File: src/rtl/reg_write_arbiter_if.sv
// Writer-side bundle for the shared-register arbiter: requests and data in,
// grant/ack handshake and the shared register view out.
interface reg_write_arbiter_if #(
   parameter int N_REQ  = 4,
   parameter int DATA_W = 8
);
   localparam int OW = $clog2(N_REQ);

   logic [N_REQ-1:0]        i_req;
   logic [N_REQ*DATA_W-1:0] i_data;
   logic [N_REQ-1:0]        o_grant;
   logic [N_REQ-1:0]        o_ack;
   logic [DATA_W-1:0]       o_q;
   logic [OW-1:0]           o_owner;
   logic                    o_valid;

   // writers side
   modport master (
      output i_req, i_data,
      input  o_grant, o_ack, o_q, o_owner, o_valid
   );

   // arbiter side
   modport slave (
      input  i_req, i_data,
      output o_grant, o_ack, o_q, o_owner, o_valid
   );
endinterface

File: src/rtl/reg_write_arbiter.sv
// One DATA_W-bit register shared by N_REQ writers. A round-robin pick in IDLE
// grants one writer; the following edge (WRITE) loads its data, acks it for
// one cycle and advances the priority pointer past the winner.
module reg_write_arbiter #(
   parameter int N_REQ  = 4,
   parameter int DATA_W = 8
) (
   input logic                 i_clk,
   input logic                 i_rst,
   reg_write_arbiter_if.slave  bus
);
   localparam int OW = $clog2(N_REQ);

   typedef enum logic {S_IDLE = 1'b0, S_WRITE = 1'b1} state_t;

   state_t            state_q, state_d;
   logic [OW-1:0]     ptr_q, ptr_d;
   logic [OW-1:0]     win_q, win_d;
   logic [OW-1:0]     owner_q, owner_d;
   logic [N_REQ-1:0]  grant_q, grant_d;
   logic [N_REQ-1:0]  ack_q, ack_d;
   logic [DATA_W-1:0] q_q, q_d;
   logic              valid_q, valid_d;

   logic [N_REQ-1:0]  elig;
   logic              found;
   logic [OW-1:0]     pick;
   logic [OW-1:0]     idx;

   // Round-robin scan starting at ptr; a writer being acked this cycle is
   // masked so it can drop its request without a second grant.
   always_comb begin
      elig  = bus.i_req & ~ack_q;
      found = 1'b0;
      pick  = '0;
      idx   = '0;
      for (int k = 0; k < N_REQ; k++) begin
         idx = OW'((int'(ptr_q) + k) % N_REQ);
         if (!found && elig[idx]) begin
            found = 1'b1;
            pick  = idx;
         end
      end
   end

   // State register plus all datapath registers; reset drops any write in flight.
   always_ff @(posedge i_clk or posedge i_rst) begin
      if (i_rst) begin
         state_q <= S_IDLE;
         ptr_q   <= '0;
         win_q   <= '0;
         owner_q <= '0;
         grant_q <= '0;
         ack_q   <= '0;
         q_q     <= '0;
         valid_q <= 1'b0;
      end else begin
         state_q <= state_d;
         ptr_q   <= ptr_d;
         win_q   <= win_d;
         owner_q <= owner_d;
         grant_q <= grant_d;
         ack_q   <= ack_d;
         q_q     <= q_d;
         valid_q <= valid_d;
      end
   end

   // Next state: a grant always leads to exactly one WRITE cycle.
   always_comb begin
      state_d = state_q;
      case (state_q)
         S_IDLE:  if (found) state_d = S_WRITE;
         S_WRITE: state_d = S_IDLE;
         default: state_d = S_IDLE;
      endcase
   end

   // Outputs/datapath: grant in IDLE, load + ack + pointer advance in WRITE.
   always_comb begin
      ptr_d   = ptr_q;
      win_d   = win_q;
      owner_d = owner_q;
      grant_d = grant_q;
      ack_d   = ack_q;
      q_d     = q_q;
      valid_d = valid_q;
      case (state_q)
         S_IDLE: begin
            ack_d   = '0;
            grant_d = '0;
            if (found) begin
               grant_d[pick] = 1'b1;
               win_d         = pick;
            end
         end
         S_WRITE: begin
            q_d     = bus.i_data[int'(win_q)*DATA_W +: DATA_W];
            owner_d = win_q;
            valid_d = 1'b1;
            ack_d   = grant_q;
            grant_d = '0;
            ptr_d   = (win_q == OW'(N_REQ-1)) ? '0 : win_q + 1'b1;
         end
         default: begin
            grant_d = '0;
            ack_d   = '0;
         end
      endcase
   end

   assign bus.o_grant = grant_q;
   assign bus.o_ack   = ack_q;
   assign bus.o_q     = q_q;
   assign bus.o_owner = owner_q;
   assign bus.o_valid = valid_q;
endmodule
File: src/flat_wrapper.sv
// flat-port wrapper written by rule: the top's interface ports become plain ports
module reg_write_arbiter_flat 
#(
   parameter int N_REQ  = 4,
   parameter int DATA_W = 8
)
  (i_clk, i_rst, bus_i_req, bus_i_data, bus_o_grant, bus_o_ack, bus_o_q, bus_o_owner, bus_o_valid);
  reg_write_arbiter_if #(.N_REQ(N_REQ), .DATA_W(DATA_W)) bus_i ();
  input logic i_clk;
  input logic i_rst;
  input wire logic [$bits(bus_i.i_req)-1:0] bus_i_req;
  input wire logic [$bits(bus_i.i_data)-1:0] bus_i_data;
  output wire logic [$bits(bus_i.o_grant)-1:0] bus_o_grant;
  output wire logic [$bits(bus_i.o_ack)-1:0] bus_o_ack;
  output wire logic [$bits(bus_i.o_q)-1:0] bus_o_q;
  output wire logic [$bits(bus_i.o_owner)-1:0] bus_o_owner;
  output wire logic [$bits(bus_i.o_valid)-1:0] bus_o_valid;
  assign bus_i.i_req = bus_i_req;
  assign bus_i.i_data = bus_i_data;
  assign bus_o_grant = bus_i.o_grant;
  assign bus_o_ack = bus_i.o_ack;
  assign bus_o_q = bus_i.o_q;
  assign bus_o_owner = bus_i.o_owner;
  assign bus_o_valid = bus_i.o_valid;
  reg_write_arbiter #(.N_REQ(N_REQ), .DATA_W(DATA_W)) u_core (.i_clk(i_clk), .i_rst(i_rst), .bus(bus_i));
endmodule
File: config.mk
export PLATFORM = asap7
export DESIGN_NAME = reg_write_arbiter_flat
export DESIGN_NICKNAME = d
export VERILOG_FILES = /design/src/rtl/reg_write_arbiter_if.sv /design/src/rtl/reg_write_arbiter.sv /design/src/flat_wrapper.sv
export SDC_FILE = /design/constraint.sdc
export NUM_CORES = 1
export LEC_CHECK = 0
export ABC_AREA = 1
export BUFFER_PORTS_ARGS = -buffer_cell BUFx2_ASAP7_75t_R
export CAP_MARGIN = 20
export CORE_AREA = 1 1 8.3 8.5
export CORNER = BC
export DETAILED_ROUTE_END_ITERATION = 10
export DIE_AREA = 0 0 9.3 9.5
export GPL_TIMING_DRIVEN = 0
export HOLD_SLACK_MARGIN = 10.0
export PLACE_DENSITY = 0.84
export SYNTH_ARGS = -nofsm -noshare
export SYNTH_HDL_FRONTEND = slang
export SYNTH_SLANG_ARGS = --single-unit
File: constraint.sdc
# times in ps, capacitances in fF
create_clock -name i_clk -period 185 [get_ports i_clk]
set_input_delay 27.75 -clock i_clk [delete_from_list [all_inputs] [get_ports i_clk]]
set_output_delay 27.75 -clock i_clk [all_outputs]
set_load 1 [all_outputs]
==> results.md, run 1 <==
* Result of the run: complete, but fails checks
* Violations in the final reports: negative setup slack
* Die Area at 88.4 um^2
* Site row count at 27
* Sequential cell area at 9.10 um^2
* Final hold slack at 15.2 ps
* Maximum buffer depth of the clock tree at 2
* Endpoint of the worst-slack reg-to-reg timing path: u_core.win_q[1]$_DFFE_PP0P_
* Start point of the worst min-delay path: bus_i_data[2]
* Congestion Overflow GR at 0
* Reported max-cap violation count at 0
* Synthesized-area fraction occupied by and/or/nand/nor cells at 29.6%
* Setup-failing EPs final at 7
* Antenna cells at 0
* Hold violation total from the final report at 0
* Maximum level of the CTS H-tree at 1
* Share of cells above drive strength 1 at 37.9%
* Final WL at 507 um
* Die W at 9.30 um
* Min cycle time layout at 201 ps
* First-pass GRT wire length at 821 um
* FF-to-FF path depth at 10
* Sw Pwr at 797 uW
* Core utilization of the finished layout at 62.5%
* Setup slack on the worst flop-to-flop path at -16 ps
* Number of distinct library cell variants in the gate-level netlist after synthesis at 28
* Worst R2R Start: u_core.ptr_q[0]$_DFFE_PP0P_
* Yosys warning count at 1
* Worst min-delay path class: in2reg
* Compound-gate portion of the synthesized area at 21.4%
* M3 routed wirelength at 255 um
* Largest vdd supply drop at 11,200 uV
* Buffer cell driving the clock tree root: BUFx2
* Relative contribution of the clock network to total power at 5.4%
* Switching part of the total power at 49.4%
* Max-slew violation count at 0
* Worst Skew at 3.23 ps
* Worst Path Class, Setup: reg2reg
* Clock latency on the worst-skew pair at 37 ps
* GPL Wtd Cong at 0.505
* Routed length on M4 at 35 um
* Post-synthesis adder-cell area fraction at 0%
* Dpl cells at 328
* Detailed-route via count at 1,935
* Nature of the critical path endpoint: flip-flop
* Cell types occupying the most area after synthesis: DFFASRHQNx1, NAND2x1, NOR2x1
* Post-detailed-route count of antenna-violating nets at 0
* TritonCTS clock tree: done
* Static power due to leakage at 0.0165 uW
* Post-synth top area cell: DFFASRHQNx1
* Internal power of the cells at 816 uW
* #FFs+latches synth at 24
* Initial Util at 46.7%
* Required time of the critical path at 209 ps
* Cell with the most instances after synthesis: INVx1
* Cell Area, Synth at 24.6 um^2
* Combinational family with the most area after synthesis: simple AND/OR/NAND/NOR gates
* RSZ-0062 raised after global routing: true
* P&R area growth vs syn at 34.1%
* Share of the cycle needed by the critical path after routing at 109%
* Clock transition at the registers of the reported paths at 31 ps
* Placed wire-length estimate at 405 um
* Portion of synthesized cell area occupied by the leading cell type at 37.0%
* Instance count of the mapped netlist at 195
* Xor/xnor cell area share of the yosys netlist at 0.652%
* Sequential power share at 21.5%
* Final #Nets at 329
* Clock sink total at 24
* WHS Path Cells at 4
* Hold_buf cts at 0
* PD cells at 48,900 nW/um^2
* Min-Delay Endpoint: u_core.bus.o_q[2]$_DFFE_PP0P_
* Category of the worst setup path launch point: flip-flop
* Sequential area share after synthesis at 37.0%
* Maximum number of pins on one net before global-route repair at 25
* Die height at 9.50 um
* Max-slew headroom at 52.4%
* Area taken by multi-input logic gates at 13.0 um^2
* TritonCTS buffer count at 3
* Worst Slack Setup Final at -15.7 ps
* Async set-or-reset flop fraction in the synthesized netlist at 100%
* Transition time at the pin with the least slew margin at 152 ps
* Number of detailed-route iterations in the first pass at 3
* DRC violation count after routing at 0
* CP Max Fanout at 7
* Placeable core area at 52.8 um^2
* Logic gate share of total power at 73.1%
* Final cell count without fillers at 344
* Per-instance average area after synthesis at 0.126 um^2
* Maximum operating frequency at 4980 MHz
* Arrival time of data at the critical path endpoint at 225 ps
* DRT M2 WL at 162 um
* Total routing usage reported by global routing at 7.23%
* Detail-routed via count per cell at 5.63
* Flip-flop cell with the highest count after synthesis: DFFASRHQNx1
* Top cells by instance count after synthesis: INVx1, NAND2x1, NOR2x1
* Avg WL per Cell at 1.47 um
* Violation count after the first detailed-routing iteration at 47
* Filler cell count at 288
* Vias in the first global route at 1,979
* Total of buffers placed on input and output ports at 56
* Count of pins on the block boundary at 57
## cells by family after synthesis
kind of cell,count (synthesis)
simple gates,74
buf+inv,49
compound gates,46
flops,24
xor+xnor,1
other cells,1
## worst max-delay path by stage
stage / startpoint / endpoint / cells after the start
3_3_place_gp: u_core.ptr_q[0]$_DFFE_PP0P_ / u_core.win_q[1]$_DFFE_PP0P_ / 10
3_5_place_dp: u_core.ptr_q[0]$_DFFE_PP0P_ / u_core.win_q[1]$_DFFE_PP0P_ / 10
5_1_grt: u_core.ptr_q[0]$_DFFE_PP0P_ / u_core.win_q[1]$_DFFE_PP0P_ / 10
2_1_floorplan: u_core.ptr_q[0]$_DFFE_PP0P_ / u_core.win_q[1]$_DFFE_PP0P_ / 10
4_1_cts: u_core.ptr_q[0]$_DFFE_PP0P_ / u_core.win_q[1]$_DFFE_PP0P_ / 9
6_report: u_core.ptr_q[0]$_DFFE_PP0P_ / u_core.win_q[1]$_DFFE_PP0P_ / 10
## flip-flops by register name (all words and copies together), names as in the netlist
register	flops
u_core.ptr_q	2
u_core.bus.o_ack	4
u_core.bus.o_valid	1
u_core.win_q	2
u_core.state_q	1
u_core.bus.o_q	8
u_core.bus.o_owner	2
u_core.bus.o_grant	4
## routing by layer
metal | GRT usage (%) | vias to the layer above | share of wire (%)
M4 | 1.38 | 46 | 6.9
M6 | 0 | 0 | 0
M2 | 13.5 | 1004 | 32
M7 | 0 | - | 0
M1 | - | 775 | -
M3 | 15.1 | 110 | 50
M5 | 5.39 | 0 | 10
## power by group through the flow
stage          registers (uW)  clock network (uW)  logic (uW)
2_1_floorplan             346                   0         876
5_1_grt                   351                96.2        1230
3_3_place_gp              350                   0        1020
4_1_cts                   347                89.1        1180
6_report                  347                87.7        1180
3_5_place_dp              352                   0        1030
## repair_timing
item / CTS / global route
endpoints found under the setup margin: 6 / 7
gates resized for setup: 4 / 0
pin swaps: 6 / 2
setup buffers: 12 / 0
## stage by stage
step	power (uW)	setup slack (ps)	instance area [um^2]	setup TNS [ps]
3_5_place_dp	1380	-16.8	31.3	-89.9
6_report	1610	-15.7	33.0	-89.1
4_1_cts	1610	-12.8	33.0	-72.1
3_3_place_gp	1370	-14.6	31.3	-72.8
2_1_floorplan	1220	-3.88	25.7	-12.8
5_1_grt	1670	-23.0	33.0	-135
## layout make-up
type	instances	share of cell area, %
buffer	6	1.81
clock buffer	3	0.663
clock inverter	1	0.221
inverter	43	6.58
multi-input combinational	121	39.5
sequential	24	27.6
tap	54	4.77
tie	24	3.18
timing repair buffer	68	15.7
## cell usage in the layout, fill, tap and decap left out, types with 3 or more instances in the layout
| cell type | instances |
|---|---|
| AOI21x1 | 15 |
| TIEHIx1 | 24 |
| DFFASRHQNx1 | 24 |
| BUFx2 | 64 |
| BUFx3 | 11 |
| AO21x1 | 4 |
| INVx3 | 3 |
| NAND2x1 | 30 |
| INVx2 | 3 |
| INVx1 | 36 |
| OAI21x1 | 9 |
| OA211x2 | 8 |
| AO32x1 | 7 |
| NAND2x2 | 6 |
| NOR2x1 | 27 |
## worst max-delay path, stage by stage, from the launching register on
cell and delay, ps:
DFFASRHQNx1 51, BUFx12 26, INVx11 8, AOI21x1 12
NOR2x2 17, INVx3 8, NAND2x2 9, OAI21x1 15
INVx4 12, OAI21x1 15, NAND2x1 11
(Power assumes the default switching activity.)
==> inputs of run 2 (changes only) <==
--- a/config.mk
+++ b/config.mk
@@ -8,13 +8,14 @@
 export ABC_AREA = 1
 export BUFFER_PORTS_ARGS = -buffer_cell BUFx2_ASAP7_75t_R
 export CAP_MARGIN = 20
-export CORE_AREA = 1 1 8.3 8.5
+export CORE_AREA = 1 1 9.5 9.7
 export CORNER = BC
 export DETAILED_ROUTE_END_ITERATION = 10
-export DIE_AREA = 0 0 9.3 9.5
+export DIE_AREA = 0 0 10.5 10.7
 export GPL_TIMING_DRIVEN = 0
 export HOLD_SLACK_MARGIN = 10.0
-export PLACE_DENSITY = 0.84
+export PLACE_DENSITY = 0.67
+export SKIP_CTS_REPAIR_TIMING = 1
 export SYNTH_ARGS = -nofsm -noshare
 export SYNTH_HDL_FRONTEND = slang
 export SYNTH_SLANG_ARGS = --single-unit
==> results.md, run 2 (synthesized netlist as in run 1, its figures left out) <==
* Result of the run: complete, but fails checks
* Violations in the final reports: negative setup slack
* Min cycle time layout at 203 ps (+2.13 ps)
* Worst Path Class, Setup: reg2reg
* Max-slew headroom at 52.9% (+0.53 points)
* Total routing usage reported by global routing at 5.61% (-1.6 points)
* Detail-routed via count per cell at 5.37 (-4.5%)
* Die W at 10.5 um (+13%)
* PD cells at 47,800 nW/um^2 (-2.1%)
* Category of the worst setup path launch point: flip-flop
* Static power due to leakage at 0.0165 uW (-0.42%)
* Sw Pwr at 774 uW (-2.9%)
* GPL Wtd Cong at 0.579 (+15%)
* P&R area growth vs syn at 34.4%
* Switching part of the total power at 48.9% (-0.51 points)
* CP Max Fanout at 6 (-1)
* Worst Slack Setup Final at -17.9 ps (-2.13 ps)
* Placed wire-length estimate at 395 um (-2.5%)
* TritonCTS clock tree: done
* Share of cells above drive strength 1 at 37.0% (-0.91 points)
* Transition time at the pin with the least slew margin at 151 ps (-1.69 ps)
* Antenna cells at 0 (unchanged)
* Detailed-route via count at 1,885 (-2.6%)
* Congestion Overflow GR at 0 (unchanged)
* Leading cell type in the layout, fill and taps excluded: BUFx2
* Worst setup path start: u_core.ptr_q[0]$_DFFE_PP0P_
* Filler cell count at 411 (+43%)
* Worst min-delay path class: in2reg
* Sequential power share at 21.9% (+0.4 points)
* Logic gate share of total power at 72.4% (-0.7 points)
* Maximum number of pins on one net before global-route repair at 25 (unchanged)
* Die Area at 112 um^2 (+27%)
* Area taken by multi-input logic gates at 12.8 um^2 (-1.5%)
* Clock latency on the worst-skew pair at 37 ps (about the same)
* Largest vdd supply drop at 9030 uV (-19%)
* Reported max-cap violation count at 0 (unchanged)
* Maximum buffer depth of the clock tree at 2 (unchanged)
* First-pass GRT wire length at 815 um (-0.73%)
* Avg WL per Cell at 1.41 um (-4.5%)
* Die height at 10.7 um (+13%)
* Maximum level of the CTS H-tree at 1 (unchanged)
* Start point of the worst min-delay path: bus_i_data[6]
* Pwr Total at 1580 uW (-1.9%)
* Site row count at 31 (+15%)
* Violation count after the first detailed-routing iteration at 34 (-28%)
* Max reg flops at 8 (unchanged)
* Number of detailed-route iterations in the first pass at 3 (unchanged)
* Worst R2R Start: u_core.ptr_q[0]$_DFFE_PP0P_
* Share of the cycle needed by the critical path after routing at 110% (+1.2 points)
* Final-layout setup total negative slack at -113 ps (-24.3 ps)
* Count of pins on the block boundary at 57 (unchanged)
* Commonest non-fill, non-tap cells in the layout: BUFx2, INVx1, NAND2x1, NOR2x1
* Arrival time of data at the critical path endpoint at 228 ps (+3 ps)
* Hold violation total from the final report at 0 (unchanged)
* Total of buffers placed on input and output ports at 56 (unchanged)
* Internal power of the cells at 809 uW (-0.90%)
* Maximum operating frequency at 4930 MHz (-1.1%)
* Sequential cell area at 9.10 um^2 (unchanged)
* Max-slew violation count at 0 (unchanged)
* Final #Nets at 328 (-0.30%)
* Relative contribution of the clock network to total power at 5.7% (+0.3 points)
* Setup-failing EPs final at 7 (unchanged)
* Required time of the critical path at 210 ps (about the same)
* Clock transition at the registers of the reported paths at 32 ps (about the same)
* Initial Util at 34.9% (-12 points)
* Nature of the critical path endpoint: flip-flop
* TritonCTS buffer count at 3 (unchanged)
* DRC violation count after routing at 0 (unchanged)
* Clock sink total at 24 (unchanged)
* RSZ-0062 raised after global routing: true
* Final WL at 494 um (-2.6%)
* Post-detailed-route count of antenna-violating nets at 0 (unchanged)
* Placeable core area at 70.5 um^2 (+34%)
* Vias in the first global route at 1,916 (-3.2%)
* Worst Skew at 3.32 ps (+0.0925 ps)
* Buffer cell driving the clock tree root: BUFx2
## run 2: final timing paths
path / to / slack, ps / depth (start not counted)
max in group asynchronous: u_core.bus.o_ack[0]$_DFF_PP0_ / 136 / 2
setup / recovery: u_core.bus.o_grant[2]$_DFF_PP0_ / -18 / 10
hold / removal: u_core.bus.o_q[6]$_DFFE_PP0P_ / 14 / 4
setup reg to reg: u_core.bus.o_grant[2]$_DFF_PP0_ / -18 / 10
hold reg to reg: u_core.bus.o_ack[3]$_DFF_PP0_ / 35 / 1
min in group asynchronous: u_core.bus.o_valid$_DFFE_PP0P_ / 22 / 2
## run 2: cell type report
type	instances	share of cell area [%]
sequential	24	27.5
clock inverter	1	0.220
tap	62	5.46
multi-input combinational	121	38.8
tie	24	3.17
inverter	43	6.57
buffer	6	1.81
timing repair buffer	67	15.8
clock buffer	3	0.661
## run 2: power groups by stage
stage          registers [uW]  clock network, uW  logic (uW)
2_1_floorplan             346                  0         876
3_5_place_dp              351                  0        1030
4_1_cts                   345               92.4        1040
6_report                  346               89.5        1150
3_3_place_gp              350                  0        1030
5_1_grt                   351               98.7        1200
## run 2: per-stage QoR
step	util, %	instances	instance area, um^2	hold WS (ps)	setup WS (ps)
2_1_floorplan	-	218	25.7	34.6	-3.88
3_3_place_gp	44.8	336	31.6	35.8	-16.5
3_5_place_dp	44.8	336	31.6	36.5	-17.1
4_1_cts	45.2	340	31.9	13.3	-22.1
5_1_grt	46.9	351	33.1	12.1	-24.8
6_report	46.9	351	33.1	13.8	-17.9
## run 2: critical path: stages, from the launching register on
cell and delay, ps:
DFFASRHQNx1 54, BUFx12 26, INVx11 7, AOI21x1 11
NOR2x2 17, INVx3 7, NAND2x2 11, OAI21x1 15
INVx4 13, OAI21x1 16, NOR2x1 9
## run 2: layer usage
metal  global-route usage [%]  routed length [um]  vias to the layer above
M1                          -                   -                      774
M2                       11.1                 178                      984
M3                       11.5                 237                       96
M4                       2.42                  48                       31
M5                       2.26                  29                        0
M6                          0                   0                        0
M7                          0                   0                        -
==> inputs of run 3 (changes only) <==
--- a/config.mk
+++ b/config.mk
@@ -8,13 +8,15 @@
 export ABC_AREA = 1
 export BUFFER_PORTS_ARGS = -buffer_cell BUFx2_ASAP7_75t_R
 export CAP_MARGIN = 20
-export CORE_AREA = 1 1 9.5 9.7
+export CELL_PAD_IN_SITES_DETAIL_PLACEMENT = 0
+export CELL_PAD_IN_SITES_GLOBAL_PLACEMENT = 2
+export CORE_AREA = 1 1 10.4 10.6
 export CORNER = BC
 export DETAILED_ROUTE_END_ITERATION = 10
-export DIE_AREA = 0 0 10.5 10.7
+export DIE_AREA = 0 0 11.4 11.6
 export GPL_TIMING_DRIVEN = 0
 export HOLD_SLACK_MARGIN = 10.0
-export PLACE_DENSITY = 0.67
+export PLACE_DENSITY = 0.82
 export SKIP_CTS_REPAIR_TIMING = 1
 export SYNTH_ARGS = -nofsm -noshare
 export SYNTH_HDL_FRONTEND = slang
==> results.md, run 3 (synthesized netlist as in run 1, its figures left out) <==
* Result of the run: complete, but fails checks
* Violations in the final reports: negative setup slack
* Final-layout setup total negative slack at -96.7 ps (+16.6 ps)
* Maximum number of pins on one net before global-route repair at 25 (unchanged)
* Endpoint of the worst-slack reg-to-reg timing path: u_core.bus.o_grant[3]$_DFF_PP0_
* Initial Util at 27.9% (-7.0 points)
* Pwr Total at 1550 uW (-1.8%)
* Die height at 11.6 um (+8.4%)
* Setup-failing EPs final at 7 (unchanged)
* Clock transition at the registers of the reported paths at 34 ps (+2 ps)
* Site row count at 35 (+13%)
* Total routing usage reported by global routing at 5.11% (-0.50 points)
* Placed wire-length estimate at 432 um (+9.5%)
* Number of detailed-route iterations in the first pass at 2 (-1)
* Max-slew headroom at 52.1% (-0.75 points)
* DRC violation count after routing at 0 (unchanged)
* Detailed-route via count at 1,858 (-1.4%)
* Placeable core area at 88.3 um^2 (+25%)
* Static power due to leakage at 0.0161 uW (-2.1%)
* Buffer cell driving the clock tree root: BUFx2
* Clock latency on the worst-skew pair at 38 ps (about the same)
* Largest vdd supply drop at 7730 uV (-14%)
* WHS Path Cells at 4 (unchanged)
* Routed length on M4 at 66 um (+38%)
* Detail-routed via count per cell at 5.20 (-3.1%)
* Required time of the critical path at 210 ps (about the same)
* Worst Path Class, Setup: reg2reg
* Start point of the worst min-delay path: bus_i_data[2]
* Congestion Overflow GR at 0 (unchanged)
* Maximum operating frequency at 4930 MHz (about the same)
* Nature of the critical path endpoint: flip-flop
* Clock sink total at 24 (unchanged)
* M3 routed wirelength at 264 um (+11%)
* Antenna cells at 0 (unchanged)
* Maximum level of the CTS H-tree at 1 (unchanged)
* Vias in the first global route at 1,825 (-4.7%)
* Max reg flops at 8 (unchanged)
* First-pass GRT wire length at 882 um (+8.2%)
* Worst R2R Start: u_core.ptr_q[0]$_DFFE_PP0P_
* TritonCTS buffer count at 3 (unchanged)
* Category of the worst setup path launch point: flip-flop
* DRT M2 WL at 208 um (+17%)
* Transition time at the pin with the least slew margin at 153 ps (+2.40 ps)
* Count of pins on the block boundary at 57 (unchanged)
* Worst Slack Setup Final at -18.0 ps (-0.0962 ps)
* Reported max-cap violation count at 0 (unchanged)
* Sequential cell area at 9.10 um^2 (unchanged)
* Share of the cycle needed by the critical path after routing at 110% (about the same)
* Avg WL per Cell at 1.54 um (+9.1%)
* Max-slew violation count at 0 (unchanged)
* Worst min-delay path class: in2reg
* P&R area growth vs syn at 34.1%
* PD cells at 47,100 nW/um^2 (-1.6%)
* Commonest non-fill, non-tap cells in the layout: BUFx2, INVx1, NAND2x1, NOR2x1
* Maximum buffer depth of the clock tree at 2 (unchanged)
* Total of buffers placed on input and output ports at 56 (unchanged)
* Hold violation total from the final report at 0 (unchanged)
* Min cycle time layout at 203 ps (+0.0962 ps)
* Min-Delay Endpoint: u_core.bus.o_q[2]$_DFFE_PP0P_
* Final #Nets at 326 (-0.61%)
* Post-detailed-route count of antenna-violating nets at 0 (unchanged)
* Die W at 11.4 um (+8.6%)
* RSZ-0062 raised after global routing: true
* Worst Skew at 3.42 ps (+0.0975 ps)
* Filler cell count at 487 (+18%)
* CP Max Fanout at 8 (+2)
* Area taken by multi-input logic gates at 12.9 um^2 (+0.45%)
* Die Area at 132 um^2 (+18%)
* Arrival time of data at the critical path endpoint at 228 ps (about the same)
* Final WL at 548 um (+11%)
* Share of cells above drive strength 1 at 36.9% (-0.090 points)
* Setup slack on the worst flop-to-flop path at -18 ps (about the same)
* GPL Wtd Cong at 0.563 (-2.9%)
* FF-to-FF path depth at 10 (unchanged)
* TritonCTS clock tree: done
* Leading cell type in the layout, fill and taps excluded: BUFx2
* Violation count after the first detailed-routing iteration at 31 (-8.8%)
run 3: changes by cell type in the layout (fill, tap and decap cells not counted):
cell,previous run,this run
NAND2x2,5,6
BUFx6f,3,0
BUFx3,7,9
NAND2x1,31,30
BUFx4,1,0
INVx2,3,4
INVx3,3,2
run 3: stage by stage:
step	instances	setup WS (ps)	hold WS, ps	util [%]	area, um^2
after global routing	357	-23.4	11.6	37.4	33.0
after global placement	344	-19.5	36.0	36.0	31.8
after floorplan	218	-3.88	34.6	-	25.7
final	357	-18.0	13.0	37.4	33.0
after detailed placement	344	-20.2	36.1	36.0	31.8
after CTS	348	-24.9	12.8	36.4	32.1
run 3: worst max-delay path by stage:
stage	start	to	slack, ps	cells past startpoint
after global routing	u_core.ptr_q[0]$_DFFE_PP0P_	u_core.bus.o_grant[3]$_DFF_PP0_	-23	10
after CTS	u_core.ptr_q[0]$_DFFE_PP0P_	u_core.bus.o_grant[3]$_DFF_PP0_	-25	10
after global placement	u_core.ptr_q[0]$_DFFE_PP0P_	u_core.win_q[1]$_DFFE_PP0P_	-20	10
after floorplan	u_core.ptr_q[0]$_DFFE_PP0P_	u_core.win_q[1]$_DFFE_PP0P_	-4	10
after detailed placement	u_core.ptr_q[0]$_DFFE_PP0P_	u_core.win_q[1]$_DFFE_PP0P_	-20	10
final	u_core.ptr_q[0]$_DFFE_PP0P_	u_core.bus.o_grant[3]$_DFF_PP0_	-18	10
run 3: layer usage:
layer	share of wire (%)	vias to the layer above	global-route usage, %
M7	0	-	0
M6	0	0	0
M5	1.5	0	0.966
M4	12	14	3.22
M3	48	97	10.0
M2	38	977	10.8
M1	-	770	-
run 3: worst max-delay path: stages (launching register included):
cell and delay, ps:
DFFASRHQNx1 51, BUFx12 26, INVx11 8, AOI21x1 12, NOR2x2 16, INVx3 7
NAND2x2 11, OAI21x1 14, INVx4 13, OAI21x1 16, NOR2x1 10
run 3: layout make-up:
type	instances	share of cell area [%]
multi-input combinational	121	39.1
sequential	24	27.6
timing repair buffer	65	14.8
inverter	43	6.54
tap	70	6.19
tie	24	3.18
buffer	6	1.81
clock buffer	3	0.663
clock inverter	1	0.221
run 3: power breakdown:
group	total (uW)	internal [uW]	switching [uW]	leakage [uW]
registers	346	297	49.7	0.00275
logic	1120	454	662	0.0132
clock network	90.8	25.5	65.3	0.000179
